**src/rtl/instr_fetch_unit_pkg.sv**
```systemverilog
`default_nettype none
// ============================================================================
//  Module      : instr_fetch_unit_pkg
//  Description : Shared definitions for the instruction fetch unit. Holds the
//                opcode encodings, the instruction field bit positions and the
//                fetch FSM state encoding.
//  Revision    : 1.0 - initial release
// ============================================================================
package instr_fetch_unit_pkg;

    // Opcode encodings carried in instr[15:13]
    localparam logic [2:0] OP_ADD  = 3'b000;
    localparam logic [2:0] OP_SUB  = 3'b001;
    localparam logic [2:0] OP_BEQ  = 3'b010;
    localparam logic [2:0] OP_AND  = 3'b011;
    localparam logic [2:0] OP_LW   = 3'b100;
    localparam logic [2:0] OP_SW   = 3'b101;
    localparam logic [2:0] OP_ADDI = 3'b110;
    localparam logic [2:0] OP_ORI  = 3'b111;

    // Field bit positions. rd and imm overlap on purpose: R-type uses rd,
    // I-type uses imm, and decode picks whichever applies.
    localparam int OPCODE_MSB = 15;
    localparam int OPCODE_LSB = 13;
    localparam int RS_MSB     = 12;
    localparam int RS_LSB     = 10;
    localparam int RT_MSB     = 9;
    localparam int RT_LSB     = 7;
    localparam int RD_MSB     = 6;
    localparam int RD_LSB     = 4;
    localparam int IMM_MSB    = 6;
    localparam int IMM_LSB    = 0;

    // Fetch FSM state encoding
    typedef enum logic [1:0] {
        ST_FETCH = 2'd0,
        ST_WAIT  = 2'd1,
        ST_HOLD  = 2'd2
    } fetch_state_t;

endpackage : instr_fetch_unit_pkg
`default_nettype wire

```
**src/rtl/instr_fetch_unit_if.sv**
```systemverilog
`default_nettype none
// ============================================================================
//  Module      : instr_fetch_unit_if
//  Description : Instruction-memory read bus between the fetch unit (master)
//                and the instruction memory (slave).
//                  mem_req   : read request, held until mem_ack
//                  mem_addr  : word address of the request
//                  mem_ack   : mem_rdata valid this cycle
//                  mem_rdata : instruction word
//  Revision    : 1.0 - initial release
// ============================================================================
interface instr_fetch_unit_if #(
    parameter int PC_W    = 8,
    parameter int INSTR_W = 16
);
    logic               mem_req;
    logic [PC_W-1:0]    mem_addr;
    logic               mem_ack;
    logic [INSTR_W-1:0] mem_rdata;

    modport master (
        output mem_req,
        output mem_addr,
        input  mem_ack,
        input  mem_rdata
    );

    modport slave (
        input  mem_req,
        input  mem_addr,
        output mem_ack,
        output mem_rdata
    );
endinterface : instr_fetch_unit_if
`default_nettype wire

```
**src/rtl/instr_field_split.sv**
```systemverilog
`default_nettype none
// ============================================================================
//  Module      : instr_field_split
//  Description : Purely combinational split of a 16-bit instruction word into
//                its decode fields.
//  Ports       : i_instr  - instruction word
//                o_opcode - instr[15:13]
//                o_rs     - instr[12:10]
//                o_rt     - instr[9:7]
//                o_rd     - instr[6:4]
//                o_imm    - instr[6:0]
//  Revision    : 1.0 - initial release
// ============================================================================
module instr_field_split
    import instr_fetch_unit_pkg::*;
(
    input  wire logic [15:0] i_instr,
    output logic      [2:0]  o_opcode,
    output logic      [2:0]  o_rs,
    output logic      [2:0]  o_rt,
    output logic      [2:0]  o_rd,
    output logic      [6:0]  o_imm
);
    assign o_opcode = i_instr[OPCODE_MSB:OPCODE_LSB];
    assign o_rs     = i_instr[RS_MSB:RS_LSB];
    assign o_rt     = i_instr[RT_MSB:RT_LSB];
    assign o_rd     = i_instr[RD_MSB:RD_LSB];
    assign o_imm    = i_instr[IMM_MSB:IMM_LSB];
endmodule : instr_field_split
`default_nettype wire

```
**src/rtl/instr_fetch_unit.sv**
```systemverilog
`default_nettype none
// ============================================================================
//  Module      : instr_fetch_unit
//  Description : Three-state instruction fetch unit. Issues a read to
//                instruction memory, waits for the acknowledge, then holds the
//                instruction for decode until it is accepted. A branch
//                redirect from execute restarts fetch at the target address.
//  Ports       : clk, rst_n          - clock, async active-low reset
//                bus (master)        - instruction-memory read bus
//                br_taken, br_target - redirect request and address
//                id_ready            - decode accepts the held instruction
//                if_valid            - held instruction and fields are valid
//                if_instr, if_pc     - held instruction and its address
//                opcode/rs/rt/rd/imm - field slices of if_instr
//  Revision    : 1.0 - initial release
// ============================================================================
module instr_fetch_unit
    import instr_fetch_unit_pkg::*;
#(
    parameter int              PC_W     = 8,
    parameter int              INSTR_W  = 16,
    parameter logic [PC_W-1:0] RESET_PC = '0
) (
    input  wire logic               clk,
    input  wire logic               rst_n,
    instr_fetch_unit_if.master      bus,
    input  wire logic               br_taken,
    input  wire logic [PC_W-1:0]    br_target,
    input  wire logic               id_ready,
    output logic                    if_valid,
    output logic      [INSTR_W-1:0] if_instr,
    output logic      [PC_W-1:0]    if_pc,
    output logic      [2:0]         opcode,
    output logic      [2:0]         rs,
    output logic      [2:0]         rt,
    output logic      [2:0]         rd,
    output logic      [6:0]         imm
);
    localparam logic [PC_W-1:0] c_PC_ONE = {{(PC_W-1){1'b0}}, 1'b1};

    fetch_state_t       r_state;
    logic [PC_W-1:0]    r_pc;
    logic               r_mem_req;
    logic [PC_W-1:0]    r_mem_addr;
    logic               r_if_valid;
    logic [INSTR_W-1:0] r_if_instr;
    logic [PC_W-1:0]    r_if_pc;

    // All outputs are registered. FETCH is the cycle in which the request is
    // launched, so mem_req becomes visible on the edge that leaves FETCH;
    // this is what gives the two-cycle FETCH-to-if_valid latency and the
    // three-cycle accept period with a zero-wait memory.
    always_ff @(posedge clk or negedge rst_n) begin
        if (!rst_n) begin
            r_state    <= ST_FETCH;
            r_pc       <= RESET_PC;
            r_mem_req  <= 1'b0;
            r_mem_addr <= RESET_PC;
            r_if_valid <= 1'b0;
            r_if_instr <= '0;
            r_if_pc    <= '0;
        end else if (br_taken) begin
            // Redirect wins over everything: a same-cycle mem_ack is dropped
            // and a same-cycle id_ready does not advance pc to pc+1.
            r_pc       <= br_target;
            r_mem_req  <= 1'b0;
            r_if_valid <= 1'b0;
            r_state    <= ST_FETCH;
        end else begin
            case (r_state)
                ST_FETCH: begin
                    r_mem_req  <= 1'b1;
                    r_mem_addr <= r_pc;
                    r_state    <= ST_WAIT;
                end
                ST_WAIT: begin
                    // mem_req/mem_addr hold until the acknowledge arrives
                    if (bus.mem_ack) begin
                        r_if_instr <= bus.mem_rdata;
                        r_if_pc    <= r_pc;
                        r_pc       <= r_pc + c_PC_ONE;  // wraps silently
                        r_if_valid <= 1'b1;
                        r_mem_req  <= 1'b0;
                        r_state    <= ST_HOLD;
                    end
                end
                ST_HOLD: begin
                    if (id_ready) begin
                        r_if_valid <= 1'b0;
                        r_state    <= ST_FETCH;
                    end
                end
                default: begin
                    r_mem_req  <= 1'b0;
                    r_if_valid <= 1'b0;
                    r_state    <= ST_FETCH;
                end
            endcase
        end
    end

    assign bus.mem_req  = r_mem_req;
    assign bus.mem_addr = r_mem_addr;
    assign if_valid     = r_if_valid;
    assign if_instr     = r_if_instr;
    assign if_pc        = r_if_pc;

    instr_field_split u_field_split (
        .i_instr  (r_if_instr),
        .o_opcode (opcode),
        .o_rs     (rs),
        .o_rt     (rt),
        .o_rd     (rd),
        .o_imm    (imm)
    );
endmodule : instr_fetch_unit
`default_nettype wire

```
**src/flat_wrapper.sv**
```systemverilog
// flat-port wrapper written by rule: the top's interface ports become plain ports
module instr_fetch_unit_flat import instr_fetch_unit_pkg::*;
#(
    parameter int              PC_W     = 8,
    parameter int              INSTR_W  = 16,
    parameter logic [PC_W-1:0] RESET_PC = '0
)
  (clk, rst_n, br_taken, br_target, id_ready, if_valid, if_instr, if_pc, opcode, rs, rt, rd, imm, bus_mem_req, bus_mem_addr, bus_mem_ack, bus_mem_rdata);
  instr_fetch_unit_if #(.PC_W(PC_W), .INSTR_W(INSTR_W)) bus_i ();
  input  wire logic clk;
  input  wire logic rst_n;
  input  wire logic br_taken;
  input  wire logic [PC_W-1:0] br_target;
  input  wire logic id_ready;
  output logic if_valid;
  output logic      [INSTR_W-1:0] if_instr;
  output logic      [PC_W-1:0] if_pc;
  output logic      [2:0] opcode;
  output logic      [2:0] rs;
  output logic      [2:0] rt;
  output logic      [2:0] rd;
  output logic      [6:0] imm;
  output wire logic [$bits(bus_i.mem_req)-1:0] bus_mem_req;
  output wire logic [$bits(bus_i.mem_addr)-1:0] bus_mem_addr;
  input wire logic [$bits(bus_i.mem_ack)-1:0] bus_mem_ack;
  input wire logic [$bits(bus_i.mem_rdata)-1:0] bus_mem_rdata;
  assign bus_mem_req = bus_i.mem_req;
  assign bus_mem_addr = bus_i.mem_addr;
  assign bus_i.mem_ack = bus_mem_ack;
  assign bus_i.mem_rdata = bus_mem_rdata;
  instr_fetch_unit #(.PC_W(PC_W), .INSTR_W(INSTR_W), .RESET_PC(RESET_PC)) u_core (.clk(clk), .rst_n(rst_n), .bus(bus_i), .br_taken(br_taken), .br_target(br_target), .id_ready(id_ready), .if_valid(if_valid), .if_instr(if_instr), .if_pc(if_pc), .opcode(opcode), .rs(rs), .rt(rt), .rd(rd), .imm(imm));
endmodule
```
**config.mk**
```make
export PLATFORM = ihp-sg13g2
export DESIGN_NAME = instr_fetch_unit_flat
export DESIGN_NICKNAME = d
export VERILOG_FILES = /design/src/rtl/instr_fetch_unit_pkg.sv /design/src/rtl/instr_fetch_unit_if.sv /design/src/rtl/instr_field_split.sv /design/src/rtl/instr_fetch_unit.sv /design/src/flat_wrapper.sv
export SDC_FILE = /design/constraint.sdc
export NUM_CORES = 1
export LEC_CHECK = 0
export ABC_CLOCK_PERIOD_IN_PS = 1750
export BUFFER_PORTS_ARGS = -buffer_cell sg13g2_buf_2
export CORE_MARGIN = 20
export CORE_UTILIZATION = 25
export DETAILED_ROUTE_END_ITERATION = 10
export PLACE_DENSITY_LB_ADDON = 0.15
export SYNTH_ARGS = -nofsm -noshare
export SYNTH_HDL_FRONTEND = slang
export SYNTH_SLANG_ARGS = --single-unit
```
**constraint.sdc**
```tcl
create_clock -name clk -period 1.75 [get_ports clk]
set_clock_uncertainty 0.15 [all_clocks]
set_input_delay 0.0875 -clock clk [delete_from_list [all_inputs] [get_ports clk]]
set_output_delay 0.0875 -clock clk [all_outputs]
set_load 0.1 [all_outputs]
```
==> results of run 1 <==
==> worst register-to-register path, delay by kind of cell (launching register included) <==
family	cells	stage delay [ps]
DFF	1	250
muxes	1	100
and+or+nand+nor	2	540
buffers and inverters	1	350
xor gates and xnor gates	1	140
==> registers in the layout, summed over array words and instances (netlist names) <==
register and cells:
u_core.if_pc 8, u_core.r_state 2, u_core.r_pc 8, u_core.if_valid 1, u_core.bus.mem_addr 8, u_core.if_instr 16, u_core.bus.mem_req 1
==> kinds of logic (layout without fill, tap and decap cells) <==
| kind of cell | Yosys count | count (layout) | synth area share |
|---|---|---|---|
| flip-flops | 44 | 44 | 0.620 |
| AND/OR/NAND/NOR | 32 | 32 | 0.0829 |
| XOR/XNOR | 8 | 8 | 0.0334 |
| buffers and inverters | 31 | 145 | 0.0699 |
| AO/OA/AOI/OAI | 16 | 16 | 0.0428 |
| multiplexers | 29 | 29 | 0.151 |
==> where the power goes <==
group          total (mW)  internal, mW  switching (mW)
clock               0.423         0.196           0.226
combinational        1.54         0.322            1.22
sequential           1.72          1.62          0.0973
total                3.68          2.14            1.54
==> stage by stage <==
stage	instance area [sq um]	utilization	hold WS, ps	cells
6_report	4740	0.355	23.3	274
2_1_floorplan	3480	-	33.1	160
3_3_place_gp	4130	0.310	104	233
5_1_grt	4740	0.355	28.7	274
3_5_place_dp	4130	0.310	106	233
4_1_cts	4740	0.355	15.8	274
==> cell usage in the layout, fill, tap and decap left out <==
cell	Yosys	layout
buf_4	4	9
a21o_1	1	1
inv_1	6	10
o21ai_1	11	11
a21oi_1	4	4
mux2_1	29	29
dfrbpq_1	44	44
dlygate4sd3_1	0	28
buf_1	21	15
nor3_2	1	1
nor2_1	5	5
nand2b_1	2	2
nand4_1	1	1
xnor2_1	7	7
nand2_2	1	1
nand2_1	13	13
nor4_2	1	1
nor3_1	6	6
buf_2	0	83
or3_1	1	1
nand3b_1	1	1
xor2_1	1	1
==> layout make-up <==
class / instances / area (sq um)
clock buffers: 9 / 131
flip-flops and latches: 44 / 2160
fillers: 862 / 8600
clock inverters: 4 / 21.8
inverters: 6 / 32.7
multi-input cells: 85 / 1080
repair buffers: 126 / 1320
==> worst paths after layout <==
check	depth (start not counted)	slack, ps	end
min	3	20	u_core.bus.mem_req$_DFFE_PN0P_
min in group asynchronous	2	260	u_core.r_pc[6]$_DFFE_PN0P_
min reg2reg	2	150	u_core.if_pc[0]$_DFFE_PN0P_
max	7	100	u_core.r_pc[3]$_DFFE_PN0P_
max in group asynchronous	4	710	u_core.if_instr[3]$_DFFE_PN0P_
max reg2reg	5	110	u_core.r_pc[3]$_DFFE_PN0P_
==> per-layer routing <==
layer	track usage	vias to the layer above	wire (microns)
Metal1	-	788	-
Metal2	0.0939	667	3680
Metal3	0.0807	2	4080
Metal4	0	0	6
Metal5	0	-	0
==> repair_timing <==
item                      4_1_cts  5_1_grt
hold endpoints to repair       29        0
setup buffers                   0        0
hold buffers                   28        0
==> flow_summary_export.csv, run 1 <==
group,metric,value,unit
outcome,outcome,"finished clean",
worst_setup_path,crit_fanout,5,
hold_path,min-delay-start,"br_taken",
clocking,cts_tree,"built",
worst_setup_path,slowest_stage,"dlygate4sd3_1",
clocking,insertion_delay,220,ps
floorplanning,num_rows,30,
worst_setup_path,crit_path_start_kind,"primary input",
worst_setup_path,cp_num_buf_inv,3,
worst_setup_path,slowest_delay,350,ps
logic_synthesis,postSynthCellCount,160,
clocking,cts_buffers,9,
floorplanning,chipHeight,158,microns
clocking,cts_buffer_depth,2,
logic_synthesis,synth_flop_cell,"dfrbpq_1",
place,dp_slack,459,ps
logic_synthesis,synth_cell_types,20,
clocking,htree_levels,3,
clocking,clock-root-buffer,"buf_4",
logic_synthesis,ys_ff_latch,44,
timing,drv_fanout,0,
timing,rsz0062_at_grt,"false",
place,place_congestion,0.501,
logic_synthesis,ys_warn_count,1,
grt,grt_pass1_wl,11500,microns
grt,grt_remaining_overflow,0,
logic_synthesis,yosys.area.top_type,"dfrbpq_1",
logic_synthesis,synth_commonest_cells,"44 x dfrbpq_1, 29 x mux2_1, 21 x buf_1",
timing,finalCritPeriodShare,0.944,
logic_synthesis,post-synth-top-count-cell,"dfrbpq_1",
route,via_per_inst,5.32,
layout,area_growth,36.3,%
timing,fin_ws,98.1,ps
logic_synthesis,synth.avg_cell_area,21.7,sq um
timing,worstMarginPinSlew,429,ps
route,initialDrtViolationCount,37,
pwr,p_leak,568,nW
clocking,clk_pin_slew,50,ps
worst_setup_path,required,1710,ps
floorplanning,n_tap_cell,0,
pwr,max-vdd-ir-drop,0.00434,V
route,avgRoutedWirePerCell,28.3,microns
grt,antenna_found_initial,0,
logic_synthesis,netlist_top_cells_area,"dfrbpq_1 62%, mux2_1 15%, buf_1 4.4%",
logic_synthesis,ys_seq_area_frac,0.620,
floorplanning,core_area,0.0133,sq mm
worst_setup_path,crit_family,"buffers and inverters",
route,route.detailed.drc,0,
logic_synthesis,netlist_area,0.00348,sq mm
floorplanning,dieArea,0.0249,sq mm
timing,timing.fmax,605,MHz
route,wl,7770,microns
place,portBuffers,81,
worst_setup_path,arrival,1610,ps
pwr,power_density,777,mW/mm^2
clocking,cts.repair.resized,0,
pwr,power,3.68,mW
worst_setup_path,crit_top_cell,"dlygate4sd3_1",
floorplanning,top_level_ports,82,
grt,grt_usage,0.0434,
timing,hold_viol_final,0,
logic_synthesis,synth_top_area_share,0.620,
worst_setup_path,r2r-start,"u_core.r_pc[1]$_DFFE_PN0P_",
timing,maxSlewViolCount,0,
timing,setup_tns,0,ps
logic_synthesis,synth_fp_nets,189,
layout,diodes,0,
clocking,clock-sinks,44,
worst_setup_path,crit_path_end_kind,"flop",
timing,slew_headroom,0.829,
place,dp_hpwl,6070,microns
worst_setup_path,crit_type,"in -> reg",
floorplanning,start_util,0.261,
route,routed-via-count,1457,
timing,setup_violations,0,
worst_setup_path,startpoint,"bus_mem_ack",
layout,drive_gt1_frac,0.347,
grt,grt_pass1_vias,1644,
floorplanning,die_w,158,microns
route,drtAntennaViolNets,0,
hold_path,min_path_type,"in -> reg",
worst_setup_path,path_cells,"dlygate4sd3_1, buf_2, nand4_1, nor3_1, xor2_1, mux2_1, dlygate4sd3_1",
layout,nNetsFinal,301,
timing,post-route-min-period,1650,ps
route,drtPass1Iterations,3,
job,maxCapViolations,0,
grt,grt_max_degree,9,
Note: power is estimated with default switching activity, not from simulation.
==> run 2, diff against run 1 <==
--- a/config.mk
+++ b/config.mk
@@ -7,10 +7,11 @@
 export LEC_CHECK = 0
 export ABC_CLOCK_PERIOD_IN_PS = 1750
 export BUFFER_PORTS_ARGS = -buffer_cell sg13g2_buf_2
+export CAP_MARGIN = 10
 export CORE_MARGIN = 20
 export CORE_UTILIZATION = 25
 export DETAILED_ROUTE_END_ITERATION = 10
-export PLACE_DENSITY_LB_ADDON = 0.15
+export PLACE_DENSITY = 0.45
 export SYNTH_ARGS = -nofsm -noshare
 export SYNTH_HDL_FRONTEND = slang
 export SYNTH_SLANG_ARGS = --single-unit
==> run 2 against run 1 <==
Sequential share of layout area is 0.33 points lower. Sequential power hardly changed. Utilization is 0.26 points higher. Clock-buffer cell count stayed put. Total power is 0.11% higher. Clock power is 1% higher. Final cell count stayed put. Non-clock buffer count stayed put. Sequential cell count stayed put. Critical path type unchanged. Highest routed layer is now Metal3.
==> flow_summary_export.csv, run 2 (synthesized netlist as in run 1, its figures left out) <==
group,metric,value,unit
clocking,cts_buffer_depth,2,
hold_path,min_to,"u_core.bus.mem_req$_DFFE_PN0P_",
layout,diodes,0,
worst_setup_path,r2r-end,"u_core.r_pc[7]$_DFFE_PN0P_",
clocking,cts.repair.resized,0,
pwr,max-vdd-ir-drop,0.00703,V
route,routed-via-count,1406,
layout,largest_reg_flops,16,
worst_setup_path,crit_path_start_kind,"primary input",
timing,fin_ws,146,ps
route,wl_metal4,0,microns
timing,setup_violations,0,
hold_path,min_path_type,"in -> reg",
timing,worstMarginPinSlew,370,ps
clocking,clock-sinks,44,
layout,drive_gt1_frac,0.343,
route,wl_metal2,3590,microns
clocking,cts_tree,"built",
worst_setup_path,r2r_cells,5,
clocking,clock-root-buffer,"buf_4",
clocking,cts_buffers,9,
clocking,cts_setup_buffers,0,
layout,num-fill-cells,835,
layout,nNetsFinal,301,
timing,rsz0062_at_grt,"false",
worst_setup_path,arrival,1570,ps
grt,grt_util_metal4,0,
clocking,htree_levels,3,
grt,antenna_found_initial,0,
worst_setup_path,crit_path_end_kind,"flop",
route,route.detailed.drc,0,
route,via_per_inst,5.13,
route,initialDrtViolationCount,26,
place,dp_hpwl,5850,microns
place,place_congestion,0.475,
timing,finalCritPeriodShare,0.917,
timing,post-route-min-period,1600,ps
clocking,insertion_delay,230,ps
place,placedCellCount,229,
grt,top_usage_layer,"Metal2",
route,avgRoutedWirePerCell,27.5,microns
layout,fin_cells,274,
route,wl,7530,microns
floorplanning,chipHeight,158,microns
grt,grt_usage,0.0415,
worst_setup_path,crit_type,"in -> reg",
place,portBuffers,81,
layout,final_area,0.00477,sq mm
hold_path,min_path_cells,3,
clocking,clk_pin_slew,40,ps
floorplanning,dieArea,0.0249,sq mm
timing,maxSlewViolCount,0,
hold_path,min-delay-start,"br_taken",
grt,grt_pass1_wl,11000,microns
grt,grt_pass1_vias,1626,
grt,grt_remaining_overflow,0,
worst_setup_path,required,1720,ps
floorplanning,n_tap_cell,0,
timing,slew_headroom,0.852,
place,dpl-instance-area,0.00410,sq mm
outcome,outcome,"finished clean",
worst_setup_path,crit_fanout,5,
floorplanning,top_level_ports,82,
grt,gr-usage-metal2,0.0939,
layout,final_common_cell,"buf_2",
pwr,power_density,773,mW/mm^2
route,metal3WireLength,3940,microns
timing,hold_viol_final,0,
grt,grtUsagemetal3,0.0742,
floorplanning,die_w,158,microns
route,drtPass1Iterations,3,
worst_setup_path,r2r-start,"u_core.r_pc[1]$_DFFE_PN0P_",
pwr,p_leak,572,nW
worst_setup_path,rrSetupSlack,160,ps
route,drtAntennaViolNets,0,
layout,area_growth,37.2,%
job,maxCapViolations,0,
timing,setup_tns,0,ps
place,dp_slack,524,ps
timing,drv_fanout,0,
layout,final_cell_mix,"82 x buf_2, 44 x dfrbpq_1, 32 x dlygate4sd3_1",
floorplanning,start_util,0.261,
timing,timing.fmax,623,MHz
grt,grt_max_degree,9,
floorplanning,num_rows,30,
floorplanning,core_area,0.0133,sq mm
-- run 2: cell count changes in the layout (fill, tap and decap cells not counted), sizes merged --
cell	before	now
buf	107	103
dlygate4sd3	28	32
-- run 2: how the worst max path moves through the flow --
stage                            endpoint                            from
6_report       u_core.r_pc[7]$_DFFE_PN0P_                     bus_mem_ack
5_1_grt        u_core.r_pc[3]$_DFFE_PN0P_      u_core.r_pc[1]$_DFFE_PN0P_
4_1_cts        u_core.r_pc[3]$_DFFE_PN0P_                     bus_mem_ack
3_5_place_dp   u_core.r_pc[3]$_DFFE_PN0P_      u_core.r_pc[1]$_DFFE_PN0P_
3_3_place_gp   u_core.r_pc[3]$_DFFE_PN0P_      u_core.r_pc[1]$_DFFE_PN0P_
2_1_floorplan                      imm[4]  u_core.if_instr[4]$_DFFE_PN0P_
-- run 2: cell type report --
class	count	area, sq um	share of cell area
clock inverters	4	21.8	0.00456
repair buffers	126	1350	0.284
flip-flops and latches	44	2160	0.452
multi-input cells	85	1080	0.226
inverters	6	32.7	0.00684
clock buffers	9	131	0.0274
-- run 2: stage by stage --
step	power (mW)	utilization	hold slack, ps
2_1_floorplan	2.96	-	33.1
3_3_place_gp	3.24	0.307	102
3_5_place_dp	3.24	0.307	105
4_1_cts	3.72	0.358	101
5_1_grt	3.82	0.358	109
6_report	3.69	0.358	104
-- run 2: what timing repair did --
action	CTS	global route
setup endpoints to repair	0	0
hold buffers	32	0
endpoints found under the hold margin	32	0
-- run 2: critical path, cell delays in order --
cell	delay (ps)
dlygate4sd3_1	340
buf_2	90
nand4_1	270
nor4_2	210
xnor2_1	120
o21ai_1	60
dlygate4sd3_1	380
-- run 2: routing by layer --
metal / vias to the layer above / share of wire
Metal3: 0 / 0.52
Metal1: 781 / -
Metal5: - / 0
Metal4: 0 / 0
Metal2: 625 / 0.48
-- run 2: power breakdown --
part | internal, mW | switching [mW] | total [mW]
Combinational | 0.327 | 1.22 | 1.54
Sequential | 1.62 | 0.0927 | 1.71
Clock | 0.196 | 0.232 | 0.429
Total | 2.14 | 1.54 | 3.69
==> run 3, diff against run 2 <==
--- a/config.mk
+++ b/config.mk
@@ -12,6 +12,7 @@
 export CORE_UTILIZATION = 25
 export DETAILED_ROUTE_END_ITERATION = 10
 export PLACE_DENSITY = 0.45
+export REMOVE_ABC_BUFFERS = 1
 export SYNTH_ARGS = -nofsm -noshare
 export SYNTH_HDL_FRONTEND = slang
 export SYNTH_SLANG_ARGS = --single-unit
==> run 3 against run 2 <==
Non-clock buffer count increased by 1. Total power down 0.30%. Register-to-register slack improved by 230 ps. Combinational power is essentially flat. Highest routed layer is now Metal4. Maximum frequency is 15% higher.
==> flow_summary_export.csv, run 3 (synthesized netlist as in run 1, its figures left out) <==
group,metric,value,unit
worst_setup_path,path_cells,"dlygate4sd3_1, buf_2, nand2_1, dlygate4sd3_1, o21ai_1, dlygate4sd3_1",
floorplanning,top_level_ports,82,
floorplanning,core_area,0.0133,sq mm
route,route.detailed.drc,0,
floorplanning,n_tap_cell,0,
grt,grt_pass1_wl,11000,microns
route,wl_metal2,3500,microns
timing,setup_violations,0,
route,metal3WireLength,4110,microns
layout,largest_reg_flops,16,
clocking,cts_buffer_depth,2,
route,drtAntennaViolNets,0,
grt,grt_remaining_overflow,0,
worst_setup_path,crit_family,"buffers and inverters",
clocking,insertion_delay,230,ps
worst_setup_path,crit_type,"in -> reg",
timing,slew_headroom,0.877,
timing,finalCritPeriodShare,0.799,
layout,final_common_cell,"buf_2",
floorplanning,num_rows,30,
floorplanning,dieArea,0.0249,sq mm
route,routed-via-count,1444,
layout,final_cell_mix,"82 x buf_2, 44 x dfrbpq_1, 31 x dlygate4sd3_1",
grt,grt_usage,0.0421,
worst_setup_path,cp_num_buf_inv,4,
worst_setup_path,crit_top_cell,"dlygate4sd3_1",
place,dp_hpwl,6020,microns
grt,grt_max_degree,9,
timing,worstMarginPinSlew,308,ps
clocking,cts_setup_buffers,0,
route,via_per_inst,5.25,
pwr,max-vdd-ir-drop,0.0127,V
worst_setup_path,arrival,1360,ps
clocking,clk_pin_slew,50,ps
timing,whs,28.9,ps
route,initialDrtViolationCount,41,
clocking,cts_tree,"built",
route,avgRoutedWirePerCell,27.7,microns
grt,antenna_found_initial,0,
route,wl_metal4,11,microns
pwr,power_density,771,mW/mm^2
worst_setup_path,slowest_stage,"dlygate4sd3_1",
timing,maxSlewViolCount,0,
grt,grt_pass1_vias,1606,
route,wl,7620,microns
place,place_congestion,0.477,
worst_setup_path,crit_fanout,1,
timing,setup_tns,0,ps
layout,diodes,0,
timing,timing.fmax,715,MHz
place,portBuffers,81,
job,maxCapViolations,0,
pwr,p_leak,570,nW
timing,drv_fanout,0,
clocking,clock-root-buffer,"buf_4",
floorplanning,die_w,158,microns
hold_path,min_path_type,"in -> reg",
outcome,outcome,"finished clean",
timing,hold_viol_final,0,
route,drtPass1Iterations,4,
timing,rsz0062_at_grt,"false",
layout,drive_gt1_frac,0.342,
timing,post-route-min-period,1400,ps
clocking,cts_buffers,9,
worst_setup_path,slowest_delay,390,ps
layout,nNetsFinal,302,
clocking,clock-sinks,44,
floorplanning,start_util,0.261,
worst_setup_path,crit_path_start_kind,"primary input",
floorplanning,chipHeight,158,microns
worst_setup_path,required,1710,ps
clocking,htree_levels,3,
layout,area_growth,37.2,%
worst_setup_path,crit_path_end_kind,"flop",
run 3: power breakdown:
part,switching (mW),internal (mW),total [mW]
clock,0.222,0.196,0.418
sequential,0.0938,1.62,1.72
combinational,1.22,0.326,1.54
run 3: worst paths after layout:
| kind | depth (start not counted) | start | slack (ps) | end |
|---|---|---|---|---|
| max in group asynchronous | 4 | rst_n | 720 | u_core.if_instr[0]$_DFFE_PN0P_ |
| min | 4 | br_taken | 30 | u_core.r_pc[7]$_DFFE_PN0P_ |
| min in group asynchronous | 2 | rst_n | 280 | u_core.bus.mem_addr[3]$_DFFE_PN0P_ |
| min reg2reg | 2 | u_core.if_pc[2]$_DFFE_PN0P_ | 140 | u_core.if_pc[2]$_DFFE_PN0P_ |
| max | 6 | br_target[2] | 350 | u_core.r_pc[2]$_DFFE_PN0P_ |
| max reg2reg | 5 | u_core.r_state[1]$_DFFE_PN0P_ | 390 | u_core.r_pc[1]$_DFFE_PN0P_ |
run 3: per-stage QoR:
| stage | setup WS [ps] | total power, mW | cells | area, sq um | utilization |
|---|---|---|---|---|---|
| floorplan | 224 | 2.91 | 135 | 3270 | - |
| global placement | 427 | 3.24 | 231 | 4110 | 0.308 |
| detailed placement | 403 | 3.24 | 231 | 4110 | 0.308 |
| CTS | 375 | 3.71 | 275 | 4770 | 0.358 |
| global route | 309 | 3.81 | 275 | 4770 | 0.358 |
| finish | 351 | 3.68 | 275 | 4770 | 0.358 |
run 3: area by class of cell:
cell class | instances | area [sq um]
fillers | 847 | 8560
flip-flops and latches | 44 | 2160
repair buffers | 127 | 1350
multi-input cells | 85 | 1080
clock buffers | 9 | 131
inverters | 6 | 32.7
clock inverters | 4 | 21.8
run 3: repair_timing:
action,4_1_cts,5_1_grt
hold buffers,31,0
resized for setup,0,0
endpoints found under the setup margin,0,0
endpoints found under the hold margin,29,0
run 3: worst reg2reg max path, stage by stage, from the launching register on:
cell           delay [ps]
dfrbpq_1              200
buf_1                 140
nor3_1                180
xnor2_1               130
o21ai_1                70
dlygate4sd3_1         380
run 3: per-layer routing:
layer / part of all wire / vias to the layer above / track usage
Metal3: 0.54 / 4 / 0.0792
Metal5: 0 / - / 0
Metal4: 0.0014 / 0 / 0
Metal1: - / 784 / -
Metal2: 0.46 / 656 / 0.0898
